$ cat src/rtl/q17_pkg.sv
// Shared Q1.7 fixed-point definitions for the adder operand driver: widths,
// format constants, driver FSM states and the result record.
package q17_pkg;

  localparam int DEF_WIDTH = 8;
  localparam int FRAC_BITS = 7;

  localparam logic [DEF_WIDTH-1:0] Q_MAX     = 8'h7F;
  localparam logic [DEF_WIDTH-1:0] Q_MIN     = 8'h80;
  localparam logic [DEF_WIDTH-1:0] Q_QUARTER = 8'h20;

  typedef enum logic [1:0] {
    IDLE    = 2'd0,
    WAIT    = 2'd1,
    CAPTURE = 2'd2
  } drv_state_e;

  typedef struct packed {
    logic [DEF_WIDTH-1:0] sum;
    logic                 ovf;
  } res_t;

  // Two's-complement add overflows only when both operands share a sign
  // and the result's sign differs from it.
  function automatic logic signed_ovf(input logic a_msb, input logic b_msb,
                                      input logic s_msb);
    return (a_msb == b_msb) && (s_msb != a_msb);
  endfunction

endpackage

$ cat src/rtl/res_fifo.sv
// Synchronous result FIFO with registered pointers and occupancy count.
// Storage is not reset; the head output reads as zero while empty.
module res_fifo #(
  parameter int W     = 9,
  parameter int DEPTH = 4,
  localparam int AW   = $clog2(DEPTH)
) (
  input  logic          clk,
  input  logic          rst_n,
  input  logic          push,
  input  logic [W-1:0]  din,
  input  logic          pop,
  output logic [W-1:0]  dout,
  output logic          full,
  output logic          empty,
  output logic [AW:0]   count
);

  logic [W-1:0]  mem [DEPTH];
  logic [AW-1:0] wr_q;
  logic [AW-1:0] rd_q;
  logic [AW:0]   cnt_q;
  logic          push_en;
  logic          pop_en;

  assign full    = (cnt_q == (AW+1)'(DEPTH));
  assign empty   = (cnt_q == '0);
  assign push_en = push && !full;
  assign pop_en  = pop && !empty;
  assign count   = cnt_q;
  assign dout    = empty ? '0 : mem[rd_q];

  always_ff @(posedge clk) begin
    if (push_en) begin
      mem[wr_q] <= din;
    end
  end

  // Pointers wrap naturally because DEPTH is a power of two.
  always_ff @(posedge clk or negedge rst_n) begin
    if (!rst_n) begin
      wr_q  <= '0;
      rd_q  <= '0;
      cnt_q <= '0;
    end else begin
      if (push_en) begin
        wr_q <= wr_q + 1'b1;
      end
      if (pop_en) begin
        rd_q <= rd_q + 1'b1;
      end
      case ({push_en, pop_en})
        2'b10:   cnt_q <= cnt_q + 1'b1;
        2'b01:   cnt_q <= cnt_q - 1'b1;
        default: cnt_q <= cnt_q;
      endcase
    end
  end

endmodule

$ cat src/rtl/adder_operand_driver.sv
// Feeds Q1.7 operand pairs to a registered adder, waits its latency, and
// queues {sum, overflow} results. Define ADDER_DRV_SAT_EN to saturate sums.
module adder_operand_driver
  import q17_pkg::*;
#(
  parameter int WIDTH       = DEF_WIDTH,
  parameter int ADD_LATENCY = 1,
  parameter int FIFO_DEPTH  = 4,
  localparam int CNT_W      = 3,
  localparam int FC_W       = $clog2(FIFO_DEPTH) + 1
) (
  input  logic             CLK,
  input  logic             RESET,
  input  logic             in_valid,
  output logic             in_ready,
  input  logic [WIDTH-1:0] in_a,
  input  logic [WIDTH-1:0] in_b,
  output logic [WIDTH-1:0] add_a,
  output logic [WIDTH-1:0] add_b,
  input  logic [WIDTH-1:0] add_o,
  output logic             out_valid,
  input  logic             out_ready,
  output logic [WIDTH-1:0] out_sum,
  output logic             out_ovf,
  output logic             busy,
  output logic [FC_W-1:0]  fifo_count
);

  drv_state_e              state_q;
  logic [CNT_W-1:0]        cnt_q;
  logic signed [WIDTH-1:0] add_a_q;
  logic signed [WIDTH-1:0] add_b_q;

  logic                    ovf_d;
  logic signed [WIDTH-1:0] sum_d;
  logic                    push;
  logic                    fifo_full;
  logic                    fifo_empty;
  logic [WIDTH:0]          fifo_dout;

  // Clamp to the most positive / most negative code on overflow.
  function automatic logic signed [WIDTH-1:0] sat_q17(
    input logic signed [WIDTH-1:0] raw,
    input logic                    ovf,
    input logic                    neg
  );
    if (!ovf) begin
      return raw;
    end
    return neg ? {1'b1, {(WIDTH-1){1'b0}}} : {1'b0, {(WIDTH-1){1'b1}}};
  endfunction

  assign in_ready = (state_q == IDLE) && !fifo_full;
  assign busy     = (state_q != IDLE);
  assign add_a    = add_a_q;
  assign add_b    = add_b_q;

  always_ff @(posedge CLK or negedge RESET) begin
    if (!RESET) begin
      state_q <= IDLE;
      cnt_q   <= '0;
      add_a_q <= '0;
      add_b_q <= '0;
    end else begin
      case (state_q)
        IDLE: begin
          if (in_valid && in_ready) begin
            add_a_q <= in_a;
            add_b_q <= in_b;
            cnt_q   <= CNT_W'(ADD_LATENCY - 1);
            state_q <= WAIT;
          end
        end
        WAIT: begin
          if (cnt_q == '0) begin
            state_q <= CAPTURE;
          end else begin
            cnt_q <= cnt_q - 1'b1;
          end
        end
        CAPTURE: begin
          state_q <= IDLE;
        end
        default: begin
          state_q <= IDLE;
        end
      endcase
    end
  end

  // ---- capture stage: adder output plus flag computed from held operands
  assign ovf_d = signed_ovf(add_a_q[WIDTH-1], add_b_q[WIDTH-1], add_o[WIDTH-1]);

`ifdef ADDER_DRV_SAT_EN
  assign sum_d = sat_q17(add_o, ovf_d, add_a_q[WIDTH-1]);
`else
  assign sum_d = add_o;
`endif

  // FIFO cannot be full here: IDLE only accepts with a free slot.
  assign push = (state_q == CAPTURE);

  res_fifo #(
    .W     (WIDTH + 1),
    .DEPTH (FIFO_DEPTH)
  ) u_res_fifo (
    .clk   (CLK),
    .rst_n (RESET),
    .push  (push),
    .din   ({sum_d, ovf_d}),
    .pop   (out_ready),
    .dout  (fifo_dout),
    .full  (fifo_full),
    .empty (fifo_empty),
    .count (fifo_count)
  );

  assign out_valid = !fifo_empty;
  assign out_sum   = fifo_dout[WIDTH:1];
  assign out_ovf   = fifo_dout[0];

endmodule

$ cat config.mk
export PLATFORM = asap7
export DESIGN_NAME = adder_operand_driver
export DESIGN_NICKNAME = d
export VERILOG_FILES = /design/src/rtl/q17_pkg.sv /design/src/rtl/res_fifo.sv /design/src/rtl/adder_operand_driver.sv
export SDC_FILE = /design/constraint.sdc
export NUM_CORES = 1
export LEC_CHECK = 0
export ABC_AREA = 1
export BUFFER_PORTS_ARGS = -buffer_cell BUFx2_ASAP7_75t_R
export CAP_MARGIN = 30
export CELL_PAD_IN_SITES_DETAIL_PLACEMENT = 1
export CELL_PAD_IN_SITES_GLOBAL_PLACEMENT = 2
export CORE_UTILIZATION = 37
export CORNER = WC
export DETAILED_ROUTE_END_ITERATION = 12
export PLACE_DENSITY_LB_ADDON = 0.1
export SKIP_CTS_REPAIR_TIMING = 1
export SLEW_MARGIN = 10
export SYNTH_ARGS = -nofsm -noshare
export SYNTH_HDL_FRONTEND = slang
export SYNTH_SLANG_ARGS = --single-unit
$ cat constraint.sdc
# times in ps, capacitances in fF
create_clock -name CLK -period 455 [get_ports CLK]
set_input_delay 136.5 -clock CLK [delete_from_list [all_inputs] [get_ports CLK]]
set_output_delay 136.5 -clock CLK [all_outputs]
set_load 1 [all_outputs]
---- Yosys cells after proc, flatten, opt, wreduce, memory -nomap -nowiden ----
Memories as Yosys holds them, arrays and structs flattened.
Index checks and enable logic that the tools add are counted.
cells by class
  add/sub/neg operators ................... 5
  equal/unequal tests ..................... 10
  multiplexer cells ....................... 10
  reductions and logical operators ........ 16
operators by type and width
  cell                                                                count
  3-bit case mux with 2 select lines                                  2
  9-bit 2-to-1 mux                                                    1
  3-bit zero test                                                     2
  3-bit 2-to-1 mux                                                    2
  2-bit nonzero test                                                  3
  3-bit by 1-bit subtractor with 3-bit output, second input constant  2
  1-bit logical AND                                                   5
  2-bit by 1-bit adder with 2-bit output, second input constant       2
  2-bit by 1-bit == test with 1-bit output, second input constant     2
  2-bit == test, second input constant                                2
  2-bit 2-to-1 mux                                                    2
  2-bit != test, second input constant                                2
  2-bit case mux with 2 select lines                                  1
  2-bit AND reduction                                                 2
  3-bit by 1-bit adder with 3-bit output, second input constant       1
  3-bit == test, second input constant                                1
  3-bit AND reduction                                                 1
  1-bit zero test                                                     2
  2-bit zero test                                                     1
  1-bit 2-to-1 mux                                                    2
  2-bit by 1-bit != test with 1-bit output, second input constant     1
  1-bit == test                                                       1
  1-bit != test                                                       1
storage, ports and cells
  flip-flop bits (word level) ............. 28
  RAM bits ................................ 36
  input bits .............................. 28
  word-level logic and storage cells ...... 49
  memories ................................ 1
memory list
  memory          words  width  rd ports  clocked after Yosys merged registers in  write ports  line            source
  u_res_fifo.mem  4      9      1         0                                        1            res_fifo.sv:19  logic [W-1:0] mem [DEPTH];

---- Longest topological paths before layout ----
Gate-level depths: netlist (run 1).
  depth in word-level cells ............... 6
  gate-level depth with buffers ........... 8
  depth with buffers taken out ............ 6

---- By module ----
A second synthesis (run 1) with hierarchy kept.
second synthesis, totals
  cell total of the unflattened synthesis .. 322
  area total of the unflattened synthesis .. 45.271 um^2
modules (own cells, without submodules)
  module                instances  cells an instance  area an instance (um^2)  sequential area each (um^2)
  res_fifo              1          221                30.239                   13.151
  adder_operand_driver  1          101                15.032                   7.961

---- Worst setup path before layout (run 1) ----
Ideal clock, no wire load.
  path kind ............................... register to output
  start ................................... register u_res_fifo.rd_q[1]
  end ..................................... output out_ovf
  arrival ................................. 290.4 ps
  data required time ...................... 318.5 ps
  setup slack ............................. 28.1 ps
  cell stages (with the launch flop) ...... 6
  path through ............................ DFFASRHQNx1 BUFx2 INVx1 BUFx2 AO21x1 AOI21x1
on the way
  cells in the longest elaborated chain, start to end .. 2
RTL lines
  element                 line                        source
  from (decl)             res_fifo.sv:21              logic [AW-1:0] rd_q;
  from (signal assigned)  res_fifo.sv:50              rd_q <= rd_q + 1'b1;
  memory 4 x 9 bit        --
  9-bit 2-to-1 mux        res_fifo.sv:31              assign dout = empty ? '0 : mem[rd_q];
  to (decl)               adder_operand_driver.sv:24  output logic out_ovf,
Every way passes these cells.

---- Worst setup path after layout (run 1) ----
Same ends and word-level chain as after synthesis.

==> results of run 1 <==
[worst max-delay path, stage by stage, from the launching register on]
cell and delay, ps:
DFFASRHQNx1_ASAP7_75t_R 103, INVx2_ASAP7_75t_R 28, BUFx6f_ASAP7_75t_R 33, AO21x1_ASAP7_75t_R 31
AO21x1_ASAP7_75t_R 42, AOI21x1_ASAP7_75t_R 20, BUFx3_ASAP7_75t_R 30
[power groups by stage]
stage	Combinational (W)	Sequential, W	Clock, W
after floorplan	0.000329	0.000278	0
after global placement	0.000406	0.000284	0
after detailed placement	0.000411	0.000284	0
after CTS	0.000412	0.000279	0.000103
after global routing	0.000462	0.000284	0.000108
final	0.000436	0.000280	0.000102
[flip-flops by register name, summed over array words and instances (netlist names)]
register / cells
add_b: 8
cnt_q: 3
u_res_fifo.count: 3
u_res_fifo.wr_q: 2
u_res_fifo.mem: 36
state_q: 2
u_res_fifo.rd_q: 2
add_a: 8
[how the worst max path moves through the flow]
stage	endpoint	cells past startpoint
global placement	out_sum[7]	5
CTS	out_sum[7]	5
floorplan	out_ovf	5
finish	out_ovf	6
global route	out_sum[5]	6
detailed placement	out_sum[7]	5
[cell usage in the layout, fill, tap and decap left out, drive strengths merged]
master      n
BUF        91
AO21       77
OAI21      59
INV        59
DFFHQN     36
NAND2      29
DFFASRHQN  28
TIEHI      28
AOI21      14
NOR2        9
XOR2        7
AND3        2
AND2        2
AOI211      1
NAND3       1
XNOR2       1
[metrics by stage]
step	TNS (ps)	area, um2	setup WS, ps	utilization, %
after detailed placement	0	53.5	27.1	44.7
after global placement	0	53.5	31.1	44.7
after global routing	-718	56.6	-76.9	47.4
after CTS	-758	55.3	-79.1	46.3
final	-557	56.6	-62.0	47.4
after floorplan	0	47.1	28.1	-
[layer usage]
| metal | vias up | track usage [%] | share of wire [%] |
|---|---|---|---|
| M1 | 1274 | - | - |
| M2 | 1719 | 15.9 | 45 |
| M3 | 115 | 12.5 | 46 |
| M4 | 45 | 2.67 | 5.3 |
| M5 | 0 | 2.73 | 4.0 |
| M6 | 0 | 0 | 0 |
| M7 | - | 0 | 0 |
[layout make-up]
type	count	area, um2
fillers	783	62.9
clock buffers	10	1.36
well taps	80	2.33
repair buffers	81	6.69
clock inverters	6	0.496
inverters	53	2.45
multi-input cells	202	21.0
tie cells	28	1.22
flip-flops and latches	64	21.1
[logic make-up (layout without fill, tap and decap cells)]
family | after synthesis | count (layout)
compound gates | 151 | 151
xor+xnor | 8 | 8
buf+inv | 71 | 150
flops | 64 | 64
other cells | 1 | 28
simple gates | 43 | 43
[cells in the mapped netlist]
| cell type | instances |
|---|---|
| AND2x2_ASAP7_75t_R | 2 |
| INVx2_ASAP7_75t_R | 3 |
| AOI21x1_ASAP7_75t_R | 14 |
| BUFx6f_ASAP7_75t_R | 3 |
| DFFHQNx1_ASAP7_75t_R | 36 |
| BUFx2_ASAP7_75t_R | 11 |
| AND3x1_ASAP7_75t_R | 2 |
| OAI21x1_ASAP7_75t_R | 59 |
| NAND3x1_ASAP7_75t_R | 1 |
| BUFx3_ASAP7_75t_R | 4 |
| XOR2x2_ASAP7_75t_R | 7 |
| INVx1_ASAP7_75t_R | 50 |
| DFFASRHQNx1_ASAP7_75t_R | 28 |
| XNOR2x2_ASAP7_75t_R | 1 |
| NOR2x1_ASAP7_75t_R | 9 |
| TIEHIx1_ASAP7_75t_R | 1 |
| AOI211x1_ASAP7_75t_R | 1 |
| AO21x1_ASAP7_75t_R | 77 |
| NAND2x1_ASAP7_75t_R | 24 |
| NAND2x2_ASAP7_75t_R | 5 |
==> results list, run 1 <==
- Result of the run: finished with violations
- Failing checks: setup timing
* Proportion of power drawn by flip-flops and latches: 34.2%
- Worst EP arrival: 381 ps
- In the routed design, unresolved DRC markers number 0.
* Wire length of the first global-routing pass: 1540 um
* Post-DR vias/cell: 6.02
- Syn Inst Count: 338
- The longest clock path from root to sink contains 2 buffers.
- Worst min-delay path endpoint: add_a[5]
- Post-synthesis average cell area: 0.136 um2
* Gr ovfl total: 0
* Final period demand of the worst path: 517 ps
- Least setup slack across all paths after layout: -62.0 ps
- Number of max-slew violations in the final report: 0
- Core Area: 120 um2
- The count of nets left with antenna violations once routing finished came out at 0.
- DRC marker count from the first detailed-route iteration: 52
- Clock slew at reported path FFs: 35 ps
- Reg2Reg Setup Slack: 23 ps
- On the final layout, the worst clock skew is 6.23 ps.
- Length of the first detailed-routing pass in iterations: 3
* M3 routed WL: 430 um
* Clock tree root driver cell: BUFx4_ASAP7_75t_R
- Once the floorplan was initialized, standard cells occupied 38.4% of the core.
* Internal power component: 0.000505 W
* Post-route total power: 0.000817 W
- Cells with a size suffix above 1 make up 26.8% of the layout.
* Cell types occupying the most area after synthesis: DFFASRHQNx1_ASAP7_75t_R (23%), DFFHQNx1_ASAP7_75t_R (23%), OAI21x1_ASAP7_75t_R (15%), AO21x1_ASAP7_75t_R (15%), INVx1_ASAP7_75t_R (4.8%)
- Final HPWL from detailed placement: 721 um
* Synthesis-to-layout area growth: 23.2%
- The routed design has 943 um of wire.
- Floorplan die area: 173 um2
* Required time of the critical path: 319 ps
* Final number of hold-violating endpoints: 0
* Drt wl/cell: 1.80 um
- IR analysis of the VDD net gives a maximum drop of 5960 uV.
- The share of total power dissipated in combinational logic is 53.3%.
- Sink count of the clock tree: 64
* Max Fclk: 1930 MHz
- Overall fraction of global-route tracks in use: 6.87%
* Worst setup startpoint: u_res_fifo.rd_q[1]
- The floorplan has 40 rows.
- Along the worst path, the maximum fanout reaches 5.
- In this run the critical register-to-register path is launched from u_res_fifo.count[0].
- Area of the mapped netlist: 45.9 um2
* IO buf count: 58
- Top cell type's share of synthesized area: 23.1%
* Unique masters post-synth: 20
- Main combinational cell family by area after synthesis: compound AO/OA/AOI/OAI gates
- Power density normalized to cell area: 14400 nW/um2
* Worst rel slew slack: 40.0%
- Switching Share: 38.2%
- Sequential cell area fraction in the yosys report: 46.0%
- The final route contains 3153 vias.
- Non-filler cells in the finished layout: 524
* End of the worst register-to-register path: u_res_fifo.mem[0][2]
- For this run, the number of Yosys warnings is 1.
- Compound-gate portion of the synthesized area: 33.6%
- Vias in the first global route: 3222
- Xor/xnor cell area share of the yosys netlist: 2.79%
- The die is 13.1 um tall.
* Basic-gate share of the synthesized area counting and, or, nand and nor cells: 8.98%
* Max capacitance violation total: 0
- Level count of the clock H-tree: 3
* Net switching power: 0.000312 W
- Clock latency reported for the late side of the worst-skew pair: 92 ps
* Antenna cell count: 0
* Post-synthesis share of cell area spent on full adders, half adders and majority gates: 0%
- Reg2reg path depth: 7
* Worst Hold Depth: 3
* Setup repair after global routing missed its margin: yes
* Flip-flop and latch count after synthesis: 64
- The worst hold path begins at in_a[5].
* Routed length on M4: 50 um
- The path class of the tightest hold or removal check is in -> reg.
- Setup violations remaining at the end of the flow were counted as 11.
- For the pin with the worst max-slew slack, the measured transition is 192 ps.
- Entering global routing, the biggest net connects 29 pins.
* Static leakage: 548 nW
* RePlAce Congestion: 0.520
- Share of power burned in the clock network: 12.5%
- Min Hold Slack: 65.1 ps
* Horizontal extent of the die: 13.1 um
* Startpoint-to-endpoint class of the critical path: reg -> out
- STA classifies the critical path startpoint as a flop.
* Endpoint class of the critical path: output pin
* Top cell type by total area after synthesis: DFFASRHQNx1_ASAP7_75t_R
* CTS tree: done
* Boundary pin count: 59
- Number of buffers added by the clock tree synthesis step: 9
* Post-placement cell count: 500
- Wl on M2: 424 um
- After layout, the worst path uses 114% of the clock period.
* Layout net count: 467
(Power assumes the default switching activity.)
==> inputs of run 2 (changes only) <==
RECOVER_POWER = 100   (was default)
==> results list, run 2 (synthesis gave the netlist of run 1 again) <==
- Leaving out fill and tap cells, the most frequent cell in the layout is AO21x1_ASAP7_75t_R.
- Count of nets left with antenna violations after detail routing: 0 (unchanged)
- Fraction of layout cells with a size suffix above 1: 26.8% (unchanged)
- The post-layout net count came to 467 (unchanged).
- The clock-pin slew of the registers on the worst-case setup and hold paths was 35 ps (about the same).
* Number of buffers added by the clock tree synthesis step: 9 (unchanged)
- STA classifies the critical path endpoint as an output pin.
- The half-perimeter wire length after placement is 721 um (unchanged).
* RePlAce Congestion: 0.520 (unchanged)
- The slew of the pin with the lowest slew margin is 192 ps (unchanged).
- Clock tree root driver cell: BUFx4_ASAP7_75t_R
* Leading cell types in the layout, fill and taps excluded: AO21x1_ASAP7_75t_R (77), BUFx2_ASAP7_75t_R (60), OAI21x1_ASAP7_75t_R (59), INVx1_ASAP7_75t_R (47), DFFHQNx1_ASAP7_75t_R (36)
- Failing checks: setup timing
* Static leakage: 547 nW (about the same)
- Core Area: 120 um2 (unchanged)
- Effective utilization at floorplan: 38.4% (unchanged)
* Vias in the first global route: 3222 (unchanged)
* Min Hold Slack: 65.1 ps (unchanged)
- Worst-path cell chain: INVx2 -> BUFx6f -> AO21x1 -> AO21x1 -> AOI21x1 -> BUFx3
* Startpoint-to-endpoint class of the critical path: reg -> out
- Slowest cell on crit path: DFFASRHQNx1_ASAP7_75t_R
* Final routed wirelength across all metal layers: 943 um (unchanged)
- Least setup slack across all paths after layout: -62.0 ps (unchanged)
- Via count: 3154 (+0.032%)
- Sink count of the clock tree: 64 (unchanged)
- Horizontal extent of the die: 13.1 um (unchanged)
- The routed via count divided by cell count was 6.02 (about the same).
- Result of the run: finished with violations
- Worst stage delay on the critical path: 103 ps (about the same)
- Synthesis-to-layout area growth: 23.2% (about the same)
* Final period demand of the worst path: 517 ps (unchanged)
- The number of buffers added on ports was 58 (unchanged).
* Flip-flop count of the largest register, all copies and words added: 36 (unchanged)
- Max capacitance violation total: 0 (unchanged)
* Setup repair after global routing missed its margin: yes
* Length of the first detailed-routing pass in iterations: 3 (unchanged)
- Category of the worst setup path launch point: flop
- DRC marker count from the first detailed-route iteration: 52 (unchanged)
- The worst path arrival time came to 381 ps (about the same).
- Required time of the critical path: 319 ps (about the same)
* DRC violations left: 0 (unchanged)
- Gr ovfl total: 0 (unchanged)
- Worst rel slew slack: 40.0% (unchanged)
* Vertical die dimension: 13.1 um (unchanged)
- The areal power density over the cells is 14400 nW/um2 (about the same).
* Level count of the clock H-tree: 3 (unchanged)
* Floorplan die area: 173 um2 (unchanged)
- More flip-flops sit in one register than any other, and that register is u_res_fifo.mem.
- The final instance area is 56.6 um2 (about the same).
- Boundary pin count: 59 (unchanged)
- Path category of the worst min-delay check: in -> reg
- The post-route clock skew came to 6.23 ps (unchanged).
- Max Fclk: 1930 MHz (unchanged)
* Drt wl/cell: 1.80 um (unchanged)
- Maximum number of buffers from clock root to sink: 2 (unchanged)
* Total of endpoints with negative setup slack in the final report: 11 (unchanged)
- Final number of hold-violating endpoints: 0 (unchanged)
- The maximum net fanout on the critical path came to 5 (unchanged).
* Placed instance area: 53.5 um2 (unchanged)
- Overall fraction of global-route tracks in use: 6.87% (unchanged)
- The clock latency at the later pin of the worst-skew pair came to 92 ps (about the same).
- Peak supply drop: 5960 uV (about the same)
- In this design, the critical path's most frequently occurring cell is AO21x1_ASAP7_75t_R.
- Wire length of the first global-routing pass: 1540 um (unchanged)
- Number of max-slew violations in the final report: 0 (unchanged)
- Maximum number of pins on one net before global-route repair: 29 (unchanged)
* Std cell rows: 40 (unchanged)
- CTS tree: done
- The count of antenna diodes in the layout is 0 (unchanged).
- Final core utilization: 47.3% (about the same)
- Total Negative Setup Slacks: -566 ps (-9.54 ps)
- The part of the cycle the worst path needs was 114% (unchanged).
-- run 2: cell count changes in the layout (fill, tap and decap cells not counted) --
| cell | change |
|---|---|
| BUFx3_ASAP7_75t_R | -1 |
| BUFx2_ASAP7_75t_R | +1 |
-- run 2: path summary, 6_finish.rpt --
kind / slack (ps) / depth (start not counted) / startpoint / endpoint
worst max-delay path: -62 / 6 / u_res_fifo.rd_q[1] / out_ovf
min in group asynchronous: 72 / 1 / RESET / add_b[1]
worst min-delay path: 65 / 3 / in_a[5] / add_a[5]
worst min register to register: 80 / 1 / cnt_q[2] / cnt_q[2]
worst max register to register: 13 / 7 / u_res_fifo.count[0] / u_res_fifo.mem[0][2]
max in group asynchronous: 333 / 1 / RESET / u_res_fifo.count[1]
-- run 2: where the power goes --
part / total (W) / switching [W] / internal (W)
Combinational: 0.000435 / 0.000223 / 0.000212
Sequential: 0.000280 / 0.0000369 / 0.000242
Clock: 0.000102 / 0.0000518 / 0.0000502
Total: 0.000817 / 0.000312 / 0.000504
-- run 2: metal layers --
metal  track usage, %  vias to the layer above  share of wire, %  wire length (um)
M7                  0                        -                 0                 0
M6                  0                        0                 0                 0
M5               2.73                        0               4.0                38
M4               2.67                       45               5.3                50
M3               12.5                      115                46               430
M2               15.9                     1720                45               424
M1                  -                     1274                 -                 -
-- run 2: worst max-delay path, delay by kind of cell (launching register included) --
family / cells / cell delay [ps]
compound gates: 3 / 94
buf+inv: 3 / 91
flops: 1 / 103
-- run 2: cell type report --
type	count	area (um2)
fillers	784	63.0
flip-flops and latches	64	21.1
multi-input cells	202	21.0
repair buffers	81	6.68
inverters	53	2.45
well taps	80	2.33
clock buffers	10	1.36
tie cells	28	1.22
clock inverters	6	0.496
-- run 2: through the flow --
step                      total power (W)  instances  setup slack (ps)
after floorplan                  0.000607        365              28.1
after global placement           0.000690        500              31.1
after detailed placement         0.000695        500              27.1
after CTS                        0.000795        516             -79.1
after global routing             0.000854        524             -76.9
final                            0.000817        524             -62.0
==> inputs of run 3 (changes only) <==
CORE_UTILIZATION = 38   (was 37)
SYNTH_HIERARCHICAL = 1   (was default)
SYNTH_MINIMUM_KEEP_SIZE = 0   (was default)
==> results list, run 3 <==
* Result of the run: finished with violations
* Failing checks: setup timing
- Critical-path maximum fanout: 4 (-1)
- The setup violation total in the final timing report is 40 (+29).
* Slowest cell on crit path: DFFASRHQNx1_ASAP7_75t_R
* Fraction of synthesis flops using an asynchronous set or reset pin: 43.8% (unchanged)
- The area growth from synthesis to layout is 22.7%.
* Clock tree root driver cell: BUFx4_ASAP7_75t_R
- Net switching power: 0.000290 W (-6.9%)
- Flip-flop count of the largest register, all copies and words added: 36 (unchanged)
- Non-filler cells in the finished layout: 512 (-2.3%)
* Post-placement cell count: 486 (-2.8%)
- Endpoint class of the critical path: output pin
- The worst path arrival time is 382 ps (about the same).
- Startpoint of the most critical hold path: in_b[3]
- The part of the cycle the worst path needs came to 114% (+0.27 points).
- The wire length on M3 is 477 um (+11%).
* Maximum number of pins on one net before global-route repair: 29 (unchanged)
- The worst ir drop on vdd came to 5980 uV (+0.40%).
* Boundary pin count: 59 (unchanged)
* Routed length on M4: 58 um (+16%)
- Area of the mapped netlist: 45.3 um2 (-1.5%)
- The depth of the CTS H-tree is 3 (unchanged).
* Least setup slack across all paths after layout: -63.3 ps (-1.23 ps)
- The first-pass detailed-route iteration total is 2 (-1).
- Antenna cell count: 0 (unchanged)
- The number of synthesized register bits is 64 (unchanged).
- Commonest non-fill, non-tap cell in the layout: AO21x1_ASAP7_75t_R
- End of the worst register-to-register path: u_res_fifo/mem[3][0]
- Main flop type after synthesis: DFFHQNx1_ASAP7_75t_R
- Overall fraction of global-route tracks in use: 7.22% (+0.34 points)
* Post-synthesis average cell area: 0.141 um2 (+3.4%)
* Clock latency reported for the late side of the worst-skew pair: 90 ps (-2 ps)
- TritonCTS built the clock tree.
- Internal power component: 0.000490 W (-2.9%)
* Static leakage: 540 nW (-1.4%)
- The relative max-transition margin came to 34.4% (-5.6 points).
- Category of the worst setup path launch point: flop
- The setup path with the least slack is of type reg -> out.
- The placed cell area is 52.9 um2 (-1.1%).
* Gr ovfl total: 0 (unchanged)
- Crit path depth: 6 (unchanged)
* Proportion of power drawn by flip-flops and latches: 36.7% (+2.5 points)
- The half-perimeter wire length after placement came to 670 um (-7.0%).
* Leading cell types in the layout, fill and taps excluded: AO21x1_ASAP7_75t_R (74), BUFx2_ASAP7_75t_R (68), OAI21x1_ASAP7_75t_R (60), INVx1_ASAP7_75t_R (38), DFFHQNx1_ASAP7_75t_R (36)
- The cell count of the worst hold path was 3 (unchanged).
* Top cell type by total area after synthesis: DFFASRHQNx1_ASAP7_75t_R
- The Yosys warning count is 33 (+32).
- Maximum number of buffers from clock root to sink: 2 (unchanged)
* Layout net count: 455 (-2.6%)
- Category of cells accounting for the largest share of critical-path delay: flip-flops
- Drt wl/cell: 1.83 um (+1.8%)
* Wire length of the first global-routing pass: 1510 um (-1.6%)
- The final count of hold timing violations is 0 (unchanged).
- In this run the worst hold path is classified as in -> reg.
- Layout Skew: 6.92 ps (+0.698 ps)
- Measured slew at the worst slew-check pin: 210 ps (+17.9 ps)
- Share of power burned in the clock network: 11.8% (-0.7 points)
- Clock slew at reported path FFs: 32 ps (-3 ps)
- The M2 layer wirelength in the final routing is 364 um (-14%).
- Sequential cell area fraction in the yosys report: 46.6% (+0.68 points)
* Top cell type's share of synthesized area: 23.4% (+0.34 points)
- Origin of the critical flop-to-flop path: u_res_fifo/count[0]
* Total non-filler cell area in the finished layout: 55.5 um2 (-1.9%)
- The die outline height was 12.9 um (-1.7%).
- Std cell rows: 40 (unchanged)
- Required time of the critical path: 319 ps (about the same)
- The core area came to 117 um2 (-2.0%).
- Syn Inst Count: 322 (-4.7%)
* Most flop-heavy register: u_res_fifo/mem
- DRC marker count from the first detailed-route iteration: 87 (+67%)
- Setup repair after global routing could not meet its margin everywhere.
- The proportion of layout cells with a drive suffix above 1 was 27.5% (+0.74 points).
- The global placer's final weighted congestion came to 0.531 (+2.1%).
* Worst stage delay on the critical path: 102 ps (about the same)
- The horizontal die dimension is 12.9 um (-1.7%).
* Cell types occupying the most area after synthesis: DFFASRHQNx1_ASAP7_75t_R (23%), DFFHQNx1_ASAP7_75t_R (23%), OAI21x1_ASAP7_75t_R (15%), AO21x1_ASAP7_75t_R (14%), NAND2x1_ASAP7_75t_R (4.3%)
- The remaining antenna violation count after routing is 0 (unchanged).
* Switching Share: 37.2% (-0.98 points)
* Effective utilization at floorplan: 38.6% (+0.19 points)
- The commonest cells after synthesis are AO21x1_ASAP7_75t_R (74), OAI21x1_ASAP7_75t_R (60), INVx1_ASAP7_75t_R (39), DFFHQNx1_ASAP7_75t_R (36), DFFASRHQNx1_ASAP7_75t_R (28).
* Power density normalized to cell area: 14100 nW/um2 (-2.6%)
- The logic gate share of total power is 51.4% (-1.9 points).
- Post-DR vias/cell: 6.08 (+1.0%)
* Worst setup startpoint: u_res_fifo/rd_q[1]
- Worst-path cell chain: INVx2 -> BUFx3 -> AO21x1 -> AO21x1 -> AOI21x1 -> BUFx3
* IO buf count: 58 (unchanged)
- Worst min-delay path endpoint: add_b[3]
* Number of buffers added by the clock tree synthesis step: 9 (unchanged)
* Final routed wirelength across all metal layers: 938 um (-0.53%)
* DRC violations left: 0 (unchanged)
- Final core utilization: 47.4% (about the same)
* Unique masters post-synth: 21 (+5.0%)
- The footprint of the multi-input gates is 20.7 um2 (-1.4%).
* Max capacitance violation total: 0 (unchanged)
- The peak clock frequency supported by timing came to 1930 MHz (-0.24%).
- Reg2Reg Setup Slack: -20 ps (-33 ps)
* Number of fill cells in the layout: 782 (-0.26%)
- Reg2reg path depth: 6 (-1)
- Via count: 3114 (-1.3%)
- The total clock sinks came to 64 (unchanged).
- Final period demand of the worst path: 518 ps (+1.23 ps)
* Top-count cell post-synth: AO21x1_ASAP7_75t_R
- Floorplan die area: 167 um2 (-3.4%)
- The number of global-route vias before repair is 3224 (+0.062%).
- Crit path buffers/inverters: 3 (unchanged)
* Number of max-slew violations in the final report: 0 (unchanged)
* Area used by sequential logic in the layout: 21.1 um2 (unchanged)
-- run 3: worst reg2reg max path: stages (launching register included) --
cell and delay [ps]:
DFFASRHQNx1_ASAP7_75t_R 115, NAND2x2_ASAP7_75t_R 37, BUFx2_ASAP7_75t_R 42, OAI21x1_ASAP7_75t_R 33, NOR2x1_ASAP7_75t_R 108, NAND2x2_ASAP7_75t_R 83, OAI21x1_ASAP7_75t_R 31
-- run 3: worst max path at each step --
stage                       endpoint  slack (ps)
after floorplan           out_sum[0]          29
after global placement       out_ovf          28
after detailed placement     out_ovf          24
after CTS                    out_ovf         -80
after global routing      out_sum[5]         -78
final                        out_ovf         -63
-- run 3: cell type report --
cell class / count / area share, %
inverter: 41 / 3.31
tap: 80 / 4.20
multi-input combinational: 200 / 37.2
sequential: 64 / 38.0
timing repair buffer: 83 / 12.1
tie: 28 / 2.20
clock buffer: 16 / 2.97
-- run 3: per-stage QoR --
step / TNS, ps / worst slack (ps) / hold WS, ps / total power [W]
finish: -977 / -63.3 / 74.0 / 0.000781
global route: -1857 / -78.0 / 68.5 / 0.000816
CTS: -796 / -79.7 / 71.3 / 0.000763
detailed placement: 0 / 23.5 / 82.4 / 0.000673
global placement: 0 / 28.5 / 82.1 / 0.000667
floorplan: 0 / 28.9 / 79.2 / 0.000583
-- run 3: routing by layer --
| metal | track usage (%) | share of wire [%] |
|---|---|---|
| M7 | 0 | 0 |
| M6 | 0 | 0 |
| M5 | 3.08 | 3.9 |
| M4 | 2.65 | 6.2 |
| M3 | 14.9 | 51 |
| M2 | 14.7 | 39 |
-- run 3: cells by family (layout without fill, tap and decap cells) --
logic type | after synthesis | after routing | synth area share [%]
compound gates | 148 | 148 | 33.4
xor+xnor | 7 | 7 | 2.48
buf+inv | 56 | 140 | 7.12
flops | 64 | 64 | 46.6
other cells | 2 | 28 | 0.193
simple gates | 45 | 45 | 10.2
-- run 3: power groups by stage --
stage | combinational, W | sequential, W | clock (W)
2_1_floorplan | 0.000297 | 0.000286 | 0
3_3_place_gp | 0.000377 | 0.000291 | 0
3_5_place_dp | 0.000381 | 0.000292 | 0
4_1_cts | 0.000382 | 0.000287 | 0.0000940
5_1_grt | 0.000426 | 0.000291 | 0.0000990
6_report | 0.000402 | 0.000287 | 0.0000923
